**src/rtl/pc_fetch_sequencer.sv**
```systemverilog
// pc_fetch_sequencer
//   Owns the program counter and feeds decode. Fetches 16-bit instructions
//   (PC step 2) over a single-outstanding req/ack handshake and accepts branch
//   redirects. Data from a fetch that was overtaken by a redirect is dropped.
//
// Ports
//   clk, rst_n          rising-edge clock, async active-low reset
//   redirect_valid/
//   redirect_target     branch taken this cycle, jump address (bit0 ignored)
//   stall               decode cannot accept; hold the instruction outputs
//   imem_req/imem_addr  fetch request, address stable while req is high
//   imem_ack/imem_rdata read data valid this cycle
//   instr_valid, instr,
//   instr_pc,
//   pc_plus_two         fetched instruction bundle to decode
//   misalign_err        1-cycle pulse when a redirect target had bit0 set
//
// All outputs come straight from flops.

module pc_fetch_sequencer #(
  parameter int                  PC_WIDTH    = 16,
  parameter int                  INSTR_WIDTH = 16,
  parameter logic [PC_WIDTH-1:0] RESET_PC    = '0
) (
  input  logic                   clk,
  input  logic                   rst_n,
  input  logic                   redirect_valid,
  input  logic [PC_WIDTH-1:0]    redirect_target,
  input  logic                   stall,
  output logic                   imem_req,
  output logic [PC_WIDTH-1:0]    imem_addr,
  input  logic                   imem_ack,
  input  logic [INSTR_WIDTH-1:0] imem_rdata,
  output logic                   instr_valid,
  output logic [INSTR_WIDTH-1:0] instr,
  output logic [PC_WIDTH-1:0]    instr_pc,
  output logic [PC_WIDTH-1:0]    pc_plus_two,
  output logic                   misalign_err
);

  // BOOT : single cycle after reset, raises the first request
  // FETCH: request outstanding, data wanted
  // DRAIN: request outstanding but stale (redirect arrived before its ack)
  // HOLD : instruction parked at decode, no request in flight
  typedef enum logic [1:0] {BOOT, FETCH, DRAIN, HOLD} state_t;

  typedef struct packed {
    logic [INSTR_WIDTH-1:0] instr;
    logic [PC_WIDTH-1:0]    pc;
    logic [PC_WIDTH-1:0]    pc_plus_two;
  } dec_t;

  localparam logic [PC_WIDTH-1:0] BOOT_PC = {RESET_PC[PC_WIDTH-1:1], 1'b0};
  localparam logic [PC_WIDTH-1:0] STEP    = PC_WIDTH'(2);

  state_t              state_q, state_d;
  logic [PC_WIDTH-1:0] pc_q, pc_d;
  logic                req_q, req_d;
  logic [PC_WIDTH-1:0] addr_q, addr_d;
  logic                vld_q, vld_d;
  dec_t                dec_q, dec_d;
  logic                mis_q, mis_d;

  logic [PC_WIDTH-1:0] pc_inc;
  logic [PC_WIDTH-1:0] tgt;

  // pc stays even: increments are by 2 and targets get bit0 cleared
  assign pc_inc = pc_q + STEP;
  assign tgt    = {redirect_target[PC_WIDTH-1:1], 1'b0};

  always_comb begin
    state_d = state_q;
    pc_d    = pc_q;
    req_d   = req_q;
    addr_d  = addr_q;
    // Without a fresh instruction the current one survives only while
    // decode is stalled on it.
    vld_d   = vld_q & stall;
    dec_d   = dec_q;
    mis_d   = redirect_valid & redirect_target[0];

    unique case (state_q)
      BOOT: begin
        // Any ack here belongs to nothing we issued; ignore it.
        state_d = FETCH;
        req_d   = 1'b1;
        vld_d   = 1'b0;
        if (redirect_valid) begin
          pc_d   = tgt;
          addr_d = tgt;
        end else begin
          addr_d = pc_q;
        end
      end

      FETCH: begin
        if (redirect_valid) begin
          pc_d  = tgt;
          vld_d = 1'b0;
          if (imem_ack) begin
            addr_d = tgt;         // data dropped, request target next
          end else begin
            state_d = DRAIN;      // address must hold until the ack
          end
        end else if (imem_ack) begin
          dec_d.instr       = imem_rdata;
          dec_d.pc          = pc_q;
          dec_d.pc_plus_two = pc_inc;
          vld_d             = 1'b1;
          pc_d              = pc_inc;
          if (stall) begin
            state_d = HOLD;
            req_d   = 1'b0;
          end else begin
            addr_d = pc_inc;
          end
        end
      end

      DRAIN: begin
        if (redirect_valid) begin
          pc_d  = tgt;            // latest redirect wins
          vld_d = 1'b0;
        end
        if (imem_ack) begin
          state_d = FETCH;
          addr_d  = redirect_valid ? tgt : pc_q;
        end
      end

      HOLD: begin
        if (redirect_valid) begin
          pc_d    = tgt;
          vld_d   = 1'b0;
          state_d = FETCH;
          req_d   = 1'b1;
          addr_d  = tgt;
        end else if (!stall) begin
          state_d = FETCH;
          req_d   = 1'b1;
          addr_d  = pc_q;
        end
      end

      default: state_d = BOOT;
    endcase
  end

  always_ff @(posedge clk or negedge rst_n) begin
    if (!rst_n) begin
      state_q <= BOOT;
      pc_q    <= BOOT_PC;
      req_q   <= 1'b0;
      addr_q  <= BOOT_PC;
      vld_q   <= 1'b0;
      dec_q   <= '0;
      mis_q   <= 1'b0;
    end else begin
      state_q <= state_d;
      pc_q    <= pc_d;
      req_q   <= req_d;
      addr_q  <= addr_d;
      vld_q   <= vld_d;
      dec_q   <= dec_d;
      mis_q   <= mis_d;
    end
  end

  assign imem_req     = req_q;
  assign imem_addr    = addr_q;
  assign instr_valid  = vld_q;
  assign instr        = dec_q.instr;
  assign instr_pc     = dec_q.pc;
  assign pc_plus_two  = dec_q.pc_plus_two;
  assign misalign_err = mis_q;

endmodule

```
**config.mk**
```make
export PLATFORM = ihp-sg13g2
export DESIGN_NAME = pc_fetch_sequencer
export DESIGN_NICKNAME = d
export VERILOG_FILES = /design/src/rtl/pc_fetch_sequencer.sv
export SDC_FILE = /design/constraint.sdc
export NUM_CORES = 1
export LEC_CHECK = 0
export BUFFER_PORTS_ARGS = -buffer_cell sg13g2_buf_2
export CORE_ASPECT_RATIO = 1.75
export CORE_MARGIN = 24
export CORE_UTILIZATION = 37
export DETAILED_ROUTE_END_ITERATION = 10
export GPL_TIMING_DRIVEN = 0
export PLACE_DENSITY = 0.58
export SYNTH_ARGS = -nofsm -noshare
export SYNTH_HDL_FRONTEND = slang
export SYNTH_SLANG_ARGS = --single-unit
```
**constraint.sdc**
```tcl
create_clock -name clk -period 2.5 [get_ports clk]
set_input_delay 0.25 -clock clk [delete_from_list [all_inputs] [get_ports clk]]
set_output_delay 0.25 -clock clk [all_outputs]
set_load 0.01 [all_outputs]
```
# Word level (Yosys, flattened, before mapping)
# Cells that the tools add are included.
# word_totals
word_cells	63
out_inout_bits	67
in_bits	37
regBits	85
# classes
n_reduce_logical	8
muxes	30
n_bitwise	3
eq_ne	12
addsub	1
# ops
cell	count
16-bit two-way mux	10
16-bit case mux with 4 select lines	1
16-bit case mux with 2 select lines	1
16-bit by 2-bit adder with 16-bit output (second input constant)	1
3-bit inequality test (second input constant)	5
2-bit two-way mux	7
5-bit AND reduction	2
1-bit two-way mux	8
2-bit inequality test (second input constant)	4
2-bit case mux with 4 select lines	1
1-bit case mux with 3 select lines	2
2-bit == test (second input constant)	2
4-bit AND reduction	1
3-bit AND reduction	1
3-bit nonzero test	1
3-bit OR reduction	1
1-bit AND	2
2-bit by 1-bit == test with 1-bit output (second input constant)	1
2-bit zero test	1
2-bit OR reduction	1
1-bit inverter	1

# Longest topological paths before layout
# Gate-level depths: netlist of the first run.
# logic_depth
ltp_word	5
depth_mapped	8
ltp_nobuf	5

# Worst setup path before layout of the first run
# Ideal clock, no wire load.
# synth_timing
path_kind	register to register
start	register pc_q[6]
end	register addr_q[15] (netlist: imem_addr[15])
stages_incl_launch_ff	7
arrival_time_ns	1.028
period_less_slack_ns	1.167
setup_slack_ns	1.333
n_path_buf	1
t_required_ns	2.362
setup_time_ns	0.138
path_cell_list	dfrbpq_1 buf_16 and4_2 and3_2 nand4_1 xor2_1 a221oi_1
# synth_via
elab_chain_len	5
# synth_rtl
element	line	text
start, declared	57	logic [PC_WIDTH-1:0] pc_q, pc_d;
start signal, assigned	160	pc_q <= pc_d;
16-bit by 2-bit adder with 16-bit output	68	assign pc_inc = pc_q + STEP;
16-bit two-way mux	111	if (stall) begin
16-bit two-way mux	105	end else if (imem_ack) begin
16-bit two-way mux	97	if (redirect_valid) begin
16-bit case mux with 4 select lines	82	unique case (state_q)
end signal, assigned	162	addr_q <= addr_d;
end, declared	59	logic [PC_WIDTH-1:0] addr_q, addr_d;
# Every way passes these cells. The select of a mux whose other input is x is not followed.
# A chain may end at the register's enable or synchronous reset.

# Worst setup path after layout of the first run
# layout_timing
start	register state_q[1]
end	register dec_q (netlist bit instr_pc[9])
# layout_via
elab_chain_len	2
# layout_rtl
element	line	text
start, declared	56	state_t state_q, state_d;
start signal, assigned	159	state_q <= state_d;
2-bit by 1-bit == test with 1-bit output	82	
3-bit AND reduction (no line)	--	
end signal, assigned	156	dec_q <= '0;
end signal, assigned	164	dec_q <= dec_d;
end, declared	61	dec_t dec_q, dec_d;
# Every way passes these cells.

==> insert_results.sql, run 1 <==
INSERT INTO impl_metrics (metric_group, metric, value, unit) VALUES
('global_route', 'number_of_global_route_vias_before_repair', '3652', ''),
('final_layout', 'layout_common_cells', 'sg13g2_buf_2 (115), sg13g2_dfrbpq_1 (84), sg13g2_buf_1 (46)', ''),
('clocking', 'cts.path.max_buffers', '2', ''),
('critical_path', 'critical_path_arrival', '2.04', 'ns'),
('sta', 'timing.final.ws_setup', '0.6417', 'ns'),
('clocking', 'postCtsSetupBuffers', '0', ''),
('clocking', 'postCtsResizedCells', '0', ''),
('sta', 'timing.setup.tns', '0', 'ns'),
('clocking', 'ctsHoldBuffers', '0', ''),
('critical_path', 'cp.required', '2.68', 'ns'),
('synthesis', 'synthDistinctLibCells', '32', ''),
('sta', 'setup_viol_count_final', '0', ''),
('sta', 'fin_skew', '0.002120', 'ns'),
('critical_path', 'end_kind', 'flip-flop', ''),
('final_layout', 'layout.cells.most_common', 'sg13g2_buf_2', ''),
('global_route', 'antenna_violations_before_repair', '0', ''),
('final_layout', 'area_growth_from_synthesis_to_layout', '27.09', '%'),
('place', 'detailed_place_hpwl', '14.22', 'mm'),
('sta', 'rsz0062_at_grt', 'no', ''),
('critical_path', 'r2r_end', 'instr_pc[9]$_DFFE_PN0P_', ''),
('critical_path', 'crit_fanout', '8', ''),
('power', 'pwr-share-comb', '18.0', '%'),
('final_layout', 'postLayoutCoreUtil', '47.88', '%'),
('sta', 'max_slew.worst_pin.slew', '0.3337', 'ns'),
('run_status', 'violations', 'fanout limit', ''),
('detailed_routing', 'route.antenna.remaining_nets', '0', ''),
('die', 'initial_cell_density_of_the_core', '37.67', '%'),
('sta', 'report.final.slew_viol_count', '0', ''),
('flow_run', 'max_cap_viol_count', '0', ''),
('die', 'num_tap_cells', '0', ''),
('final_layout', 'finalNonFillerCells', '557', ''),
('synthesis', 'yosys_most_used_dff', 'sg13g2_dfrbpq_1', ''),
('clocking', 'ctsRootBufferMaster', 'sg13g2_buf_8', ''),
('critical_path', 'worstSetupStartpointType', 'flip-flop', ''),
('clocking', 'total_clock_sinks', '84', ''),
('synthesis', 'synth_fp_nets', '423', ''),
('final_layout', 'finish.instance_area', '9535', 'µm²'),
('critical_path', 'worstReg2RegStart', 'state_q[1]$_DFFE_PN0P_', ''),
('power', 'power_per_cell_area', '483.7', 'nW/µm²'),
('synthesis', 'netlist.area_leader.share', '54.85', '%'),
('detailed_routing', 'via_count', '3412', ''),
('critical_path', 'worst-r2r-cell-count', '10', ''),
('die', 'floorplan.die.height', '236.4', 'µm'),
('synthesis', 'post_synth_main_area_contributors', 'sg13g2_dfrbpq_1 (55%), sg13g2_mux2_1 (10%), sg13g2_nand2_1 (3.3%)', ''),
('die', 'horizontal_die_dimension', '155.6', 'µm'),
('die', 'std_cell_rows', '49', ''),
('final_layout', 'design.final.nets', '584', ''),
('die', 'design.die.area', '36790', 'µm²'),
('final_layout', 'diodes', '0', ''),
('synthesis', 'synthDominantAreaCellType', 'sg13g2_dfrbpq_1', ''),
('clocking', 'tritoncts', 'built', ''),
('critical_path', 'crit_path_end', 'instr_pc[9]$_DFFE_PN0P_', ''),
('critical_path', 'crit_type', 'reg2reg', ''),
('critical_path', 'crit_path_cell_trace', 'buf_4 > buf_1 > nand3b_1 > buf_2 > nand2b_1 > buf_2 > buf_1 > buf_4 > buf_1 > mux2_1', ''),
('power', 'total_leakage_power', '0.7051', 'µW'),
('synthesis', 'yosys_warnings', '1', ''),
('place', 'placedInstanceArea', '8720', 'µm²'),
('sta', 'drv_fanout', '1', ''),
('final_layout', 'final_layout_size_suffix_gt1_share', '26.57', '%'),
('sta', 'final-hold-violation-count', '0', ''),
('place', 'io_buffer_count', '103', ''),
('power', 'p_int', '3633', 'µW'),
('synthesis', 'synth.avg_cell_area', '19.44', 'µm²'),
('critical_path', 'worstSetupStartpoint', 'state_q[1]$_DFFE_PN0P_', ''),
('power', 'part_of_the_total_power_dissipated_in_the_clock_network', '30.9', '%'),
('power', 'switching_share', '21.22', '%'),
('run_status', 'run_status', 'finished with violations', ''),
('global_route', 'grtUsageTotal', '6.705', '%'),
('die', 'design.portCount', '104', ''),
('die', 'placeableCoreArea', '19910', 'µm²'),
('synthesis', 'synth-seq-area-share', '54.85', '%');
-- final cells by class --
type,instances,area [µm²]
buffer,30,404.6
clock buffer,17,749.3
clock inverter,12,65.32
fill,1202,10380
inverter,8,43.55
multi-input combinational,264,2939
sequential,84,4115
timing repair buffer,142,1217
-- synth_stat cells (4+ instances only) --
master / number
sg13g2_o21ai_1: 26
sg13g2_inv_1: 8
sg13g2_nand2b_1: 10
sg13g2_a22oi_1: 4
sg13g2_buf_2: 12
sg13g2_nor3_1: 7
sg13g2_nand4_1: 6
sg13g2_buf_1: 7
sg13g2_dfrbpq_1: 84
sg13g2_xor2_1: 12
sg13g2_buf_4: 4
sg13g2_and2_1: 10
sg13g2_buf_8: 6
sg13g2_nand2_1: 34
sg13g2_xnor2_1: 17
sg13g2_nand3_1: 8
sg13g2_a21o_1: 6
sg13g2_nor2b_1: 6
sg13g2_mux2_1: 42
sg13g2_nor2_1: 32
sg13g2_a21oi_1: 26
-- through the flow --
stage	hold slack [ns]	total power, µW
after floorplan	0.2657	2790
after global placement	0.2732	3189
after detailed placement	0.2751	3224
after CTS	0.09513	4667
after global routing	0.09240	4811
final	0.1043	4612
-- flip-flops by register name, summed over array words and instances (netlist names) --
signal / flops
pc_q: 16
instr_pc: 16
instr_valid: 1
instr: 16
imem_addr: 16
imem_req: 1
misalign_err: 1
pc_plus_two: 15
state_q: 2
-- how the worst min path moves through the flow --
stage                                       endpoint                       start  slack (ns)  depth (start not counted)
after floorplan                  pc_q[0]$_DFFE_PN0P_         pc_q[0]$_DFFE_PN0P_        0.27                          1
after global placement    pc_plus_two[1]$_DFFE_PN0P_  pc_plus_two[1]$_DFFE_PN0P_        0.27                          2
after detailed placement   imem_addr[13]$_DFFE_PN0P_   imem_addr[13]$_DFFE_PN0P_        0.28                          2
after CTS                     misalign_err$_DFF_PN0_          redirect_target[0]         0.1                          2
after global routing          misalign_err$_DFF_PN0_          redirect_target[0]        0.09                          2
final                         misalign_err$_DFF_PN0_          redirect_target[0]        0.10                          2
-- critical path, delay by kind of cell (launching register included) --
kind	cells	cell delay (ns)
DFF	1	0.17
buffers and inverters	7	1.14
muxes	1	0.22
and+or+nand+nor	2	0.21
-- kinds of logic after synthesis --
family	count (synthesis)	share of synthesized area, %
compound gates	65	8.462
xor+xnor	29	5.611
buf+inv	38	5.974
flops	84	54.85
mux	43	10.42
simple gates	127	14.68
-- metal layers --
| metal | GRT usage (%) | vias to the layer above | wire [µm] |
|---|---|---|---|
| Metal5 | 0 | - | 12 |
| Metal1 | - | 1723 | - |
| Metal2 | 16.86 | 1601 | 8669 |
| Metal4 | 0.2115 | 4 | 887 |
| Metal3 | 10.47 | 84 | 8134 |
-- power by group through the flow --
stage          Combinational [µW]  Sequential [µW]  Clock (µW)
6_report                      830             2360        1430
5_1_grt                       920             2390        1500
4_1_cts                       856             2360        1450
3_5_place_dp                  849             2380           0
3_3_place_gp                  821             2370           0
2_1_floorplan                 374             2420           0
Note: power is estimated with default switching activity, not from simulation.
==> inputs of run 2 (changes only) <==
- PLACE_DENSITY: 0.58 -> 0.6
- clock period: 2.5 -> 1.6 ns (I/O delays scaled with it)
==> run 2 against run 1 <==
The flow still finishes with violations (fanout limit). Routed wire length is 0.65% higher. Sequential power up 56%. Flip-flop and latch count is the same. Critical path depth shrank 1. Worst hold slack worse by 0.085 ns. Fmax rose by 22%. Power is 56% higher. Setup slack got worse by 0.56 ns. Core utilization grew 0.26 points. Non-clock buffer count up 2. Critical endpoint is now pc_q[14]$_DFFE_PN0P_. Largest power group unchanged.
==> insert_results.sql, run 2 (synthesis results as in run 1) <==
INSERT INTO impl_metrics (metric_group, metric, value, unit) VALUES
('detailed_routing', 'route.antenna.remaining_nets', '0', ''),
('final_layout', 'final_layout_size_suffix_gt1_share', '28.80', '%'),
('die', 'design.portCount', '104', ''),
('sta', 'setup_viol_count_final', '0', ''),
('sta', 'min_period', '1.522', 'ns'),
('sta', 'max_slew.worst_pin.slew', '0.3380', 'ns'),
('die', 'num_tap_cells', '0', ''),
('clocking', 'ctsRootBufferMaster', 'sg13g2_buf_8', ''),
('detailed_routing', 'detail_route.first_pass.iterations', '4', ''),
('critical_path', 'crit_type', 'reg2reg', ''),
('power', 'total_leakage_power', '0.7077', 'µW'),
('power', 'power_per_cell_area', '752.6', 'nW/µm²'),
('final_layout', 'layout_common_cells', 'sg13g2_buf_2 (125), sg13g2_dfrbpq_1 (84), sg13g2_mux2_1 (42)', ''),
('clocking', 'cts_max_level', '4', ''),
('die', 'floorplan.die.height', '236.4', 'µm'),
('clocking', 'tritoncts', 'built', ''),
('critical_path', 'end_kind', 'flip-flop', ''),
('sta', 'fin_skew', '0.006940', 'ns'),
('critical_path', 'worst_path_most_repeated_cell', 'sg13g2_buf_2', ''),
('place', 'io_buffer_count', '103', ''),
('place', 'detailed_place_hpwl', '14.28', 'mm'),
('sta', 'timing.fmax', '0.6571', 'GHz'),
('detailed_routing', 'drtIter0Drc', '200', ''),
('global_route', 'grtUsageTotal', '6.664', '%'),
('clocking', 'clk_pin_slew_worst_paths', '0.03', 'ns'),
('power', 'ir_drop', '7.037', 'mV'),
('critical_path', 'critical-path-slowest-cell', 'sg13g2_and4_2', ''),
('sta', 'final-hold-violation-count', '0', ''),
('global_route', 'grt_start_max_net_pins', '17', ''),
('clocking', 'total_clock_sinks', '84', ''),
('clocking', 'cts_buffers', '17', ''),
('final_layout', 'layout.cells.most_common', 'sg13g2_buf_2', ''),
('clocking', 'cts.path.max_buffers', '2', ''),
('critical_path', 'worstSetupStartpointType', 'flip-flop', ''),
('sta', 'rsz0062_at_grt', 'no', ''),
('global_route', 'number_of_global_route_vias_before_repair', '3566', ''),
('place', 'gp_congestion', '0.5576', ''),
('hold_path', 'hold_class', 'in2reg', ''),
('die', 'placeableCoreArea', '19910', 'µm²'),
('clocking', 'clkLatencyLatePin', '0.30', 'ns'),
('global_route', 'globalRoute.totalOverflow', '0', ''),
('die', 'std_cell_rows', '49', ''),
('detailed_routing', 'routed_via_density', '6.109', ''),
('sta', 'hold-worst-slack', '0.01959', 'ns'),
('die', 'initial_cell_density_of_the_core', '37.67', '%'),
('clocking', 'ctsHoldBuffers', '0', ''),
('die', 'design.die.area', '36790', 'µm²'),
('critical_path', 'path_buf_inv', '4', ''),
('die', 'horizontal_die_dimension', '155.6', 'µm'),
('final_layout', 'finalNonFillerCells', '559', ''),
('run_status', 'violations', 'fanout limit', ''),
('final_layout', 'diodes', '0', ''),
('detailed_routing', 'routedLengthmetal2', '8.960', 'mm'),
('run_status', 'run_status', 'finished with violations', ''),
('critical_path', 'critical_path_arrival', '1.70', 'ns'),
('sta', 'timing.max_slew.rel_slack', '86.52', '%'),
('final_layout', 'final.fill_count', '1197', ''),
('sta', 'report.final.slew_viol_count', '0', ''),
('critical_path', 'worst_path_dominant_cell_family', 'simple AND/OR/NAND/NOR gates', ''),
('detailed_routing', 'route.detailed.drc', '0', ''),
('critical_path', 'cp.required', '1.78', 'ns'),
('place', 'dp_cells', '527', ''),
('sta', 'drv_fanout', '1', ''),
('detailed_routing', 'dr_wl_metal3', '8.020', 'mm'),
('final_layout', 'area_growth_from_synthesis_to_layout', '27.76', '%'),
('detailed_routing', 'via_count', '3415', ''),
('sta', 'post_route_clock_period_utilization', '95.12', '%'),
('critical_path', 'timing.critical_path.slowest_cell_delay', '0.24', 'ns'),
('global_route', 'antenna_violations_before_repair', '0', ''),
('final_layout', 'design.final.nets', '586', ''),
('detailed_routing', 'routedWlPerCell', '31.88', 'µm'),
('detailed_routing', 'drt_wl_total', '17.82', 'mm'),
('detailed_routing', 'routed-wl-metal4', '839', 'µm'),
('flow_run', 'max_cap_viol_count', '0', ''),
('critical_path', 'crit_fanout', '8', ''),
('critical_path', 'crit_path_cell_trace', 'buf_16 > buf_2 > and4_2 > and3_2 > buf_8 > buf_2 > nand3_1 > xnor2_1 > mux2_1', ''),
('global_route', 'wire_length_of_the_first_global_routing_pass', '26.02', 'mm');
## run 2: cell count changes in the layout (fill, tap and decap cells not counted), sizes merged
cell	before	now
buf	189	191
## run 2: final timing paths
path | startpoint | endpoint | slack (ns) | cells after the start
setup / recovery | pc_q[6]$_DFFE_PN0P_ | pc_q[14]$_DFFE_PN0P_ | 0.08 | 9
hold / removal | redirect_target[0] | misalign_err$_DFF_PN0_ | 0.02 | 2
setup reg to reg | pc_q[6]$_DFFE_PN0P_ | pc_q[14]$_DFFE_PN0P_ | 0.08 | 9
hold reg to reg | imem_addr[8]$_DFFE_PN0P_ | imem_addr[8]$_DFFE_PN0P_ | 0.29 | 2
max in group asynchronous | rst_n | imem_addr[2]$_DFFE_PN0P_ | 0.71 | 5
min in group asynchronous | rst_n | instr[6]$_DFFE_PN0P_ | 0.36 | 3
## run 2: repair_timing
action	CTS	global route
setup buffers	0	2
gates resized for setup	8	7
cloned	0	0
pin swaps	0	1
setup endpoints to repair	20	35
## run 2: area by class of cell
class	instances	area [µm²]	share of cell area, %
Inverter	8	43.55	0.4543
Multi-Input combinational cell	264	2943	30.70
Buffer	30	404.6	4.221
Sequential cell	84	4115	42.93
Clock inverter	12	65.32	0.6814
Timing Repair Buffer	144	1265	13.19
Clock buffer	17	749.3	7.818
## run 2: power breakdown
part | switching [µW] | total, µW | internal (µW)
clock network | 697 | 2210 | 1520
logic | 641 | 1320 | 674
registers | 188 | 3680 | 3500
total | 1520 | 7210 | 5690
## run 2: metrics by stage
step	util, %	instance area, µm²	setup WS, ns	power [µW]	TNS (ns)
floorplan	-	7503	0.4334	4360	0
global placement	42.37	8437	0.09333	4983	0
detailed placement	43.75	8713	-0.3745	5039	-3.092
CTS	47.94	9547	0.02105	7286	0
global route	48.13	9585	0.002658	7518	0
finish	48.13	9585	0.07805	7214	0
## run 2: worst reg2reg max path, stage by stage (launching register included)
cell and delay [ns]:
sg13g2_dfrbpq_1 0.21, sg13g2_buf_16 0.09, sg13g2_buf_2 0.12, sg13g2_and4_2 0.24, sg13g2_and3_2 0.19, sg13g2_buf_8 0.09
sg13g2_buf_2 0.12, sg13g2_nand3_1 0.11, sg13g2_xnor2_1 0.12, sg13g2_mux2_1 0.12
## run 2: metal layers
| metal | GRT usage (%) | share of wire (%) | vias up |
|---|---|---|---|
| Metal5 | 0 | 0 | - |
| Metal4 | 0.1369 | 4.7 | 0 |
| Metal3 | 10.28 | 45 | 77 |
| Metal2 | 17.00 | 50 | 1615 |
| Metal1 | - | - | 1723 |
==> inputs of run 3 (changes only) <==
- CTS_BUF_LIST: not set -> sg13g2_buf_8
==> run 3 against run 2 <==
Setup slack got worse by 0.013 ns. Largest power group unchanged. Clock skew fell by 0.0011 ns. Worst hold slack better by 0.061 ns. Critical endpoint unchanged. Fmax shrank 0.81%. Critical path type unchanged. Largest cell class unchanged. Critical path depth unchanged. The flow still finishes with violations (fanout limit). Sequential share of layout area is 1.6 points higher. Register-to-register slack about the same.
==> insert_results.sql, run 3 (synthesis results as in run 1) <==
INSERT INTO impl_metrics (metric_group, metric, value, unit) VALUES
('die', 'design.portCount', '104', ''),
('die', 'design.die.area', '36790', 'µm²'),
('sta', 'rsz0062_at_grt', 'no', ''),
('sta', 'max_slew.worst_pin.slew', '0.3326', 'ns'),
('sta', 'timing.max_slew.rel_slack', '86.73', '%'),
('final_layout', 'layout.cells.most_common', 'sg13g2_buf_2', ''),
('clocking', 'tritoncts', 'built', ''),
('place', 'io_buffer_count', '103', ''),
('sta', 'report.final.slew_viol_count', '0', ''),
('clocking', 'cts.path.max_buffers', '2', ''),
('clocking', 'ctsRootBufferMaster', 'sg13g2_buf_8', ''),
('run_status', 'violations', 'fanout limit', ''),
('final_layout', 'diodes', '0', ''),
('detailed_routing', 'routedWlPerCell', '31.89', 'µm'),
('global_route', 'antenna_violations_before_repair', '0', ''),
('run_status', 'run_status', 'finished with violations', ''),
('sta', 'post_route_clock_period_utilization', '95.90', '%'),
('power', 'power_per_cell_area', '689.0', 'nW/µm²'),
('place', 'dp_cells', '527', ''),
('die', 'horizontal_die_dimension', '155.6', 'µm'),
('final_layout', 'final_layout_size_suffix_gt1_share', '28.80', '%'),
('die', 'floorplan.die.height', '236.4', 'µm'),
('clocking', 'ctsHoldBuffers', '0', ''),
('critical_path', 'cp.required', '1.72', 'ns'),
('die', 'num_tap_cells', '0', ''),
('critical_path', 'crit_type', 'reg2reg', ''),
('hold_path', 'hold_class', 'in2reg', ''),
('detailed_routing', 'drtIter0Drc', '137', ''),
('global_route', 'grtUsageTotal', '6.675', '%'),
('clocking', 'cts_buffers', '17', ''),
('die', 'std_cell_rows', '49', ''),
('sta', 'timing.setup.tns', '0', 'ns'),
('detailed_routing', 'routed_via_density', '6.163', ''),
('global_route', 'globalRoute.totalOverflow', '0', ''),
('critical_path', 'critical_path_arrival', '1.65', 'ns'),
('die', 'placeableCoreArea', '19910', 'µm²'),
('final_layout', 'layout_common_cells', 'sg13g2_buf_2 (125), sg13g2_dfrbpq_1 (84), sg13g2_mux2_1 (42)', ''),
('sta', 'drv_fanout', '1', ''),
('critical_path', 'worstSetupStartpointType', 'flip-flop', ''),
('detailed_routing', 'drt_wl_total', '17.83', 'mm'),
('sta', 'timing.final.ws_setup', '0.06555', 'ns'),
('place', 'dpl_worst_slack', '-0.3745', 'ns'),
('detailed_routing', 'via_count', '3445', ''),
('detailed_routing', 'route.antenna.remaining_nets', '0', ''),
('sta', 'setup_viol_count_final', '0', ''),
('clocking', 'clkLatencyLatePin', '0.23', 'ns'),
('power', 'total_leakage_power', '0.7176', 'µW'),
('detailed_routing', 'detail_route.first_pass.iterations', '4', ''),
('detailed_routing', 'route.detailed.drc', '0', ''),
('clocking', 'total_clock_sinks', '84', ''),
('final_layout', 'design.final.nets', '586', ''),
('critical_path', 'end_kind', 'flip-flop', ''),
('sta', 'final-hold-violation-count', '0', ''),
('flow_run', 'max_cap_viol_count', '0', ''),
('place', 'gp_congestion', '0.5576', ''),
('global_route', 'grt_start_max_net_pins', '17', ''),
('final_layout', 'area_growth_from_synthesis_to_layout', '23.12', '%'),
('clocking', 'clk_pin_slew_worst_paths', '0.03', 'ns'),
('die', 'initial_cell_density_of_the_core', '37.67', '%'),
('sta', 'timing.fmax', '0.6517', 'GHz'),
('global_route', 'number_of_global_route_vias_before_repair', '3576', ''),
('global_route', 'wire_length_of_the_first_global_routing_pass', '25.99', 'mm'),
('sta', 'min_period', '1.534', 'ns'),
('sta', 'fin_skew', '0.005793', 'ns'),
('place', 'detailed_place_hpwl', '14.28', 'mm'),
('power', 'ir_drop', '7.194', 'mV'),
('clocking', 'cts_max_level', '4', ''),
('critical_path', 'crit_fanout', '8', ''),
('final_layout', 'finalNonFillerCells', '559', '');
[run 3: cell types whose count changed in the layout (fill, tap and decap cells not counted)]
cell and change:
sg13g2_buf_16 -16, sg13g2_buf_8 +16
[run 3: final timing paths]
check | startpoint | endpoint | slack, ns | cells past startpoint
min reg2reg | imem_addr[8]$_DFFE_PN0P_ | imem_addr[8]$_DFFE_PN0P_ | 0.29 | 2
min | redirect_target[0] | misalign_err$_DFF_PN0_ | 0.08 | 2
max in group asynchronous | rst_n | imem_addr[2]$_DFFE_PN0P_ | 0.63 | 5
min in group asynchronous | rst_n | instr[1]$_DFFE_PN0P_ | 0.43 | 3
max | pc_q[6]$_DFFE_PN0P_ | pc_q[14]$_DFFE_PN0P_ | 0.07 | 9
max reg2reg | pc_q[6]$_DFFE_PN0P_ | pc_q[14]$_DFFE_PN0P_ | 0.07 | 9
[run 3: routing by layer]
metal | vias to the layer above | part of all wire, % | track usage (%) | wire, µm
Metal5 | - | 0 | 0 | 0
Metal4 | 0 | 3.8 | 0.3733 | 684
Metal3 | 97 | 45 | 10.29 | 8025
Metal2 | 1627 | 51 | 16.80 | 9115
Metal1 | 1721 | - | - | -
[run 3: final cells by class]
type | count | area, µm²
Timing Repair Buffer | 144 | 1265
Sequential cell | 84 | 4115
Clock inverter | 12 | 65.32
Clock buffer | 17 | 401.0
Fill cell | 1226 | 10680
Buffer | 30 | 404.6
Multi-Input combinational cell | 264 | 2943
Inverter | 8 | 43.55
[run 3: power breakdown]
group | internal, µW | switching (µW)
registers | 3490 | 187
clock network | 796 | 570
logic | 674 | 642
total | 4960 | 1400
[run 3: worst max-delay path: stages (launching register included)]
cell and delay (ns):
sg13g2_dfrbpq_1 0.21, sg13g2_buf_16 0.09, sg13g2_buf_2 0.13, sg13g2_and4_2 0.24
sg13g2_and3_2 0.19, sg13g2_buf_8 0.09, sg13g2_buf_2 0.12, sg13g2_nand3_1 0.11
sg13g2_xnor2_1 0.12, sg13g2_mux2_1 0.11
[run 3: repair_timing]
| action | in CTS | in global routing |
|---|---|---|
| gates resized for setup | 8 | 7 |
| endpoints found under the setup margin | 20 | 37 |
| pin swaps | 0 | 1 |
| hold endpoints to repair | 0 | 0 |
| setup buffers | 0 | 2 |
[run 3: metrics by stage]
step                hold slack, ns  total power [µW]  cell area [µm²]  util (%)
detailed placement          0.2758              5039             8713     43.75
global placement            0.2716              4983             8437     42.37
global route               0.05302              6669             9237     46.38
finish                     0.08056              6365             9237     46.38
CTS                        0.07054              6433             9199     46.19
floorplan                   0.2513              4360             7503         -
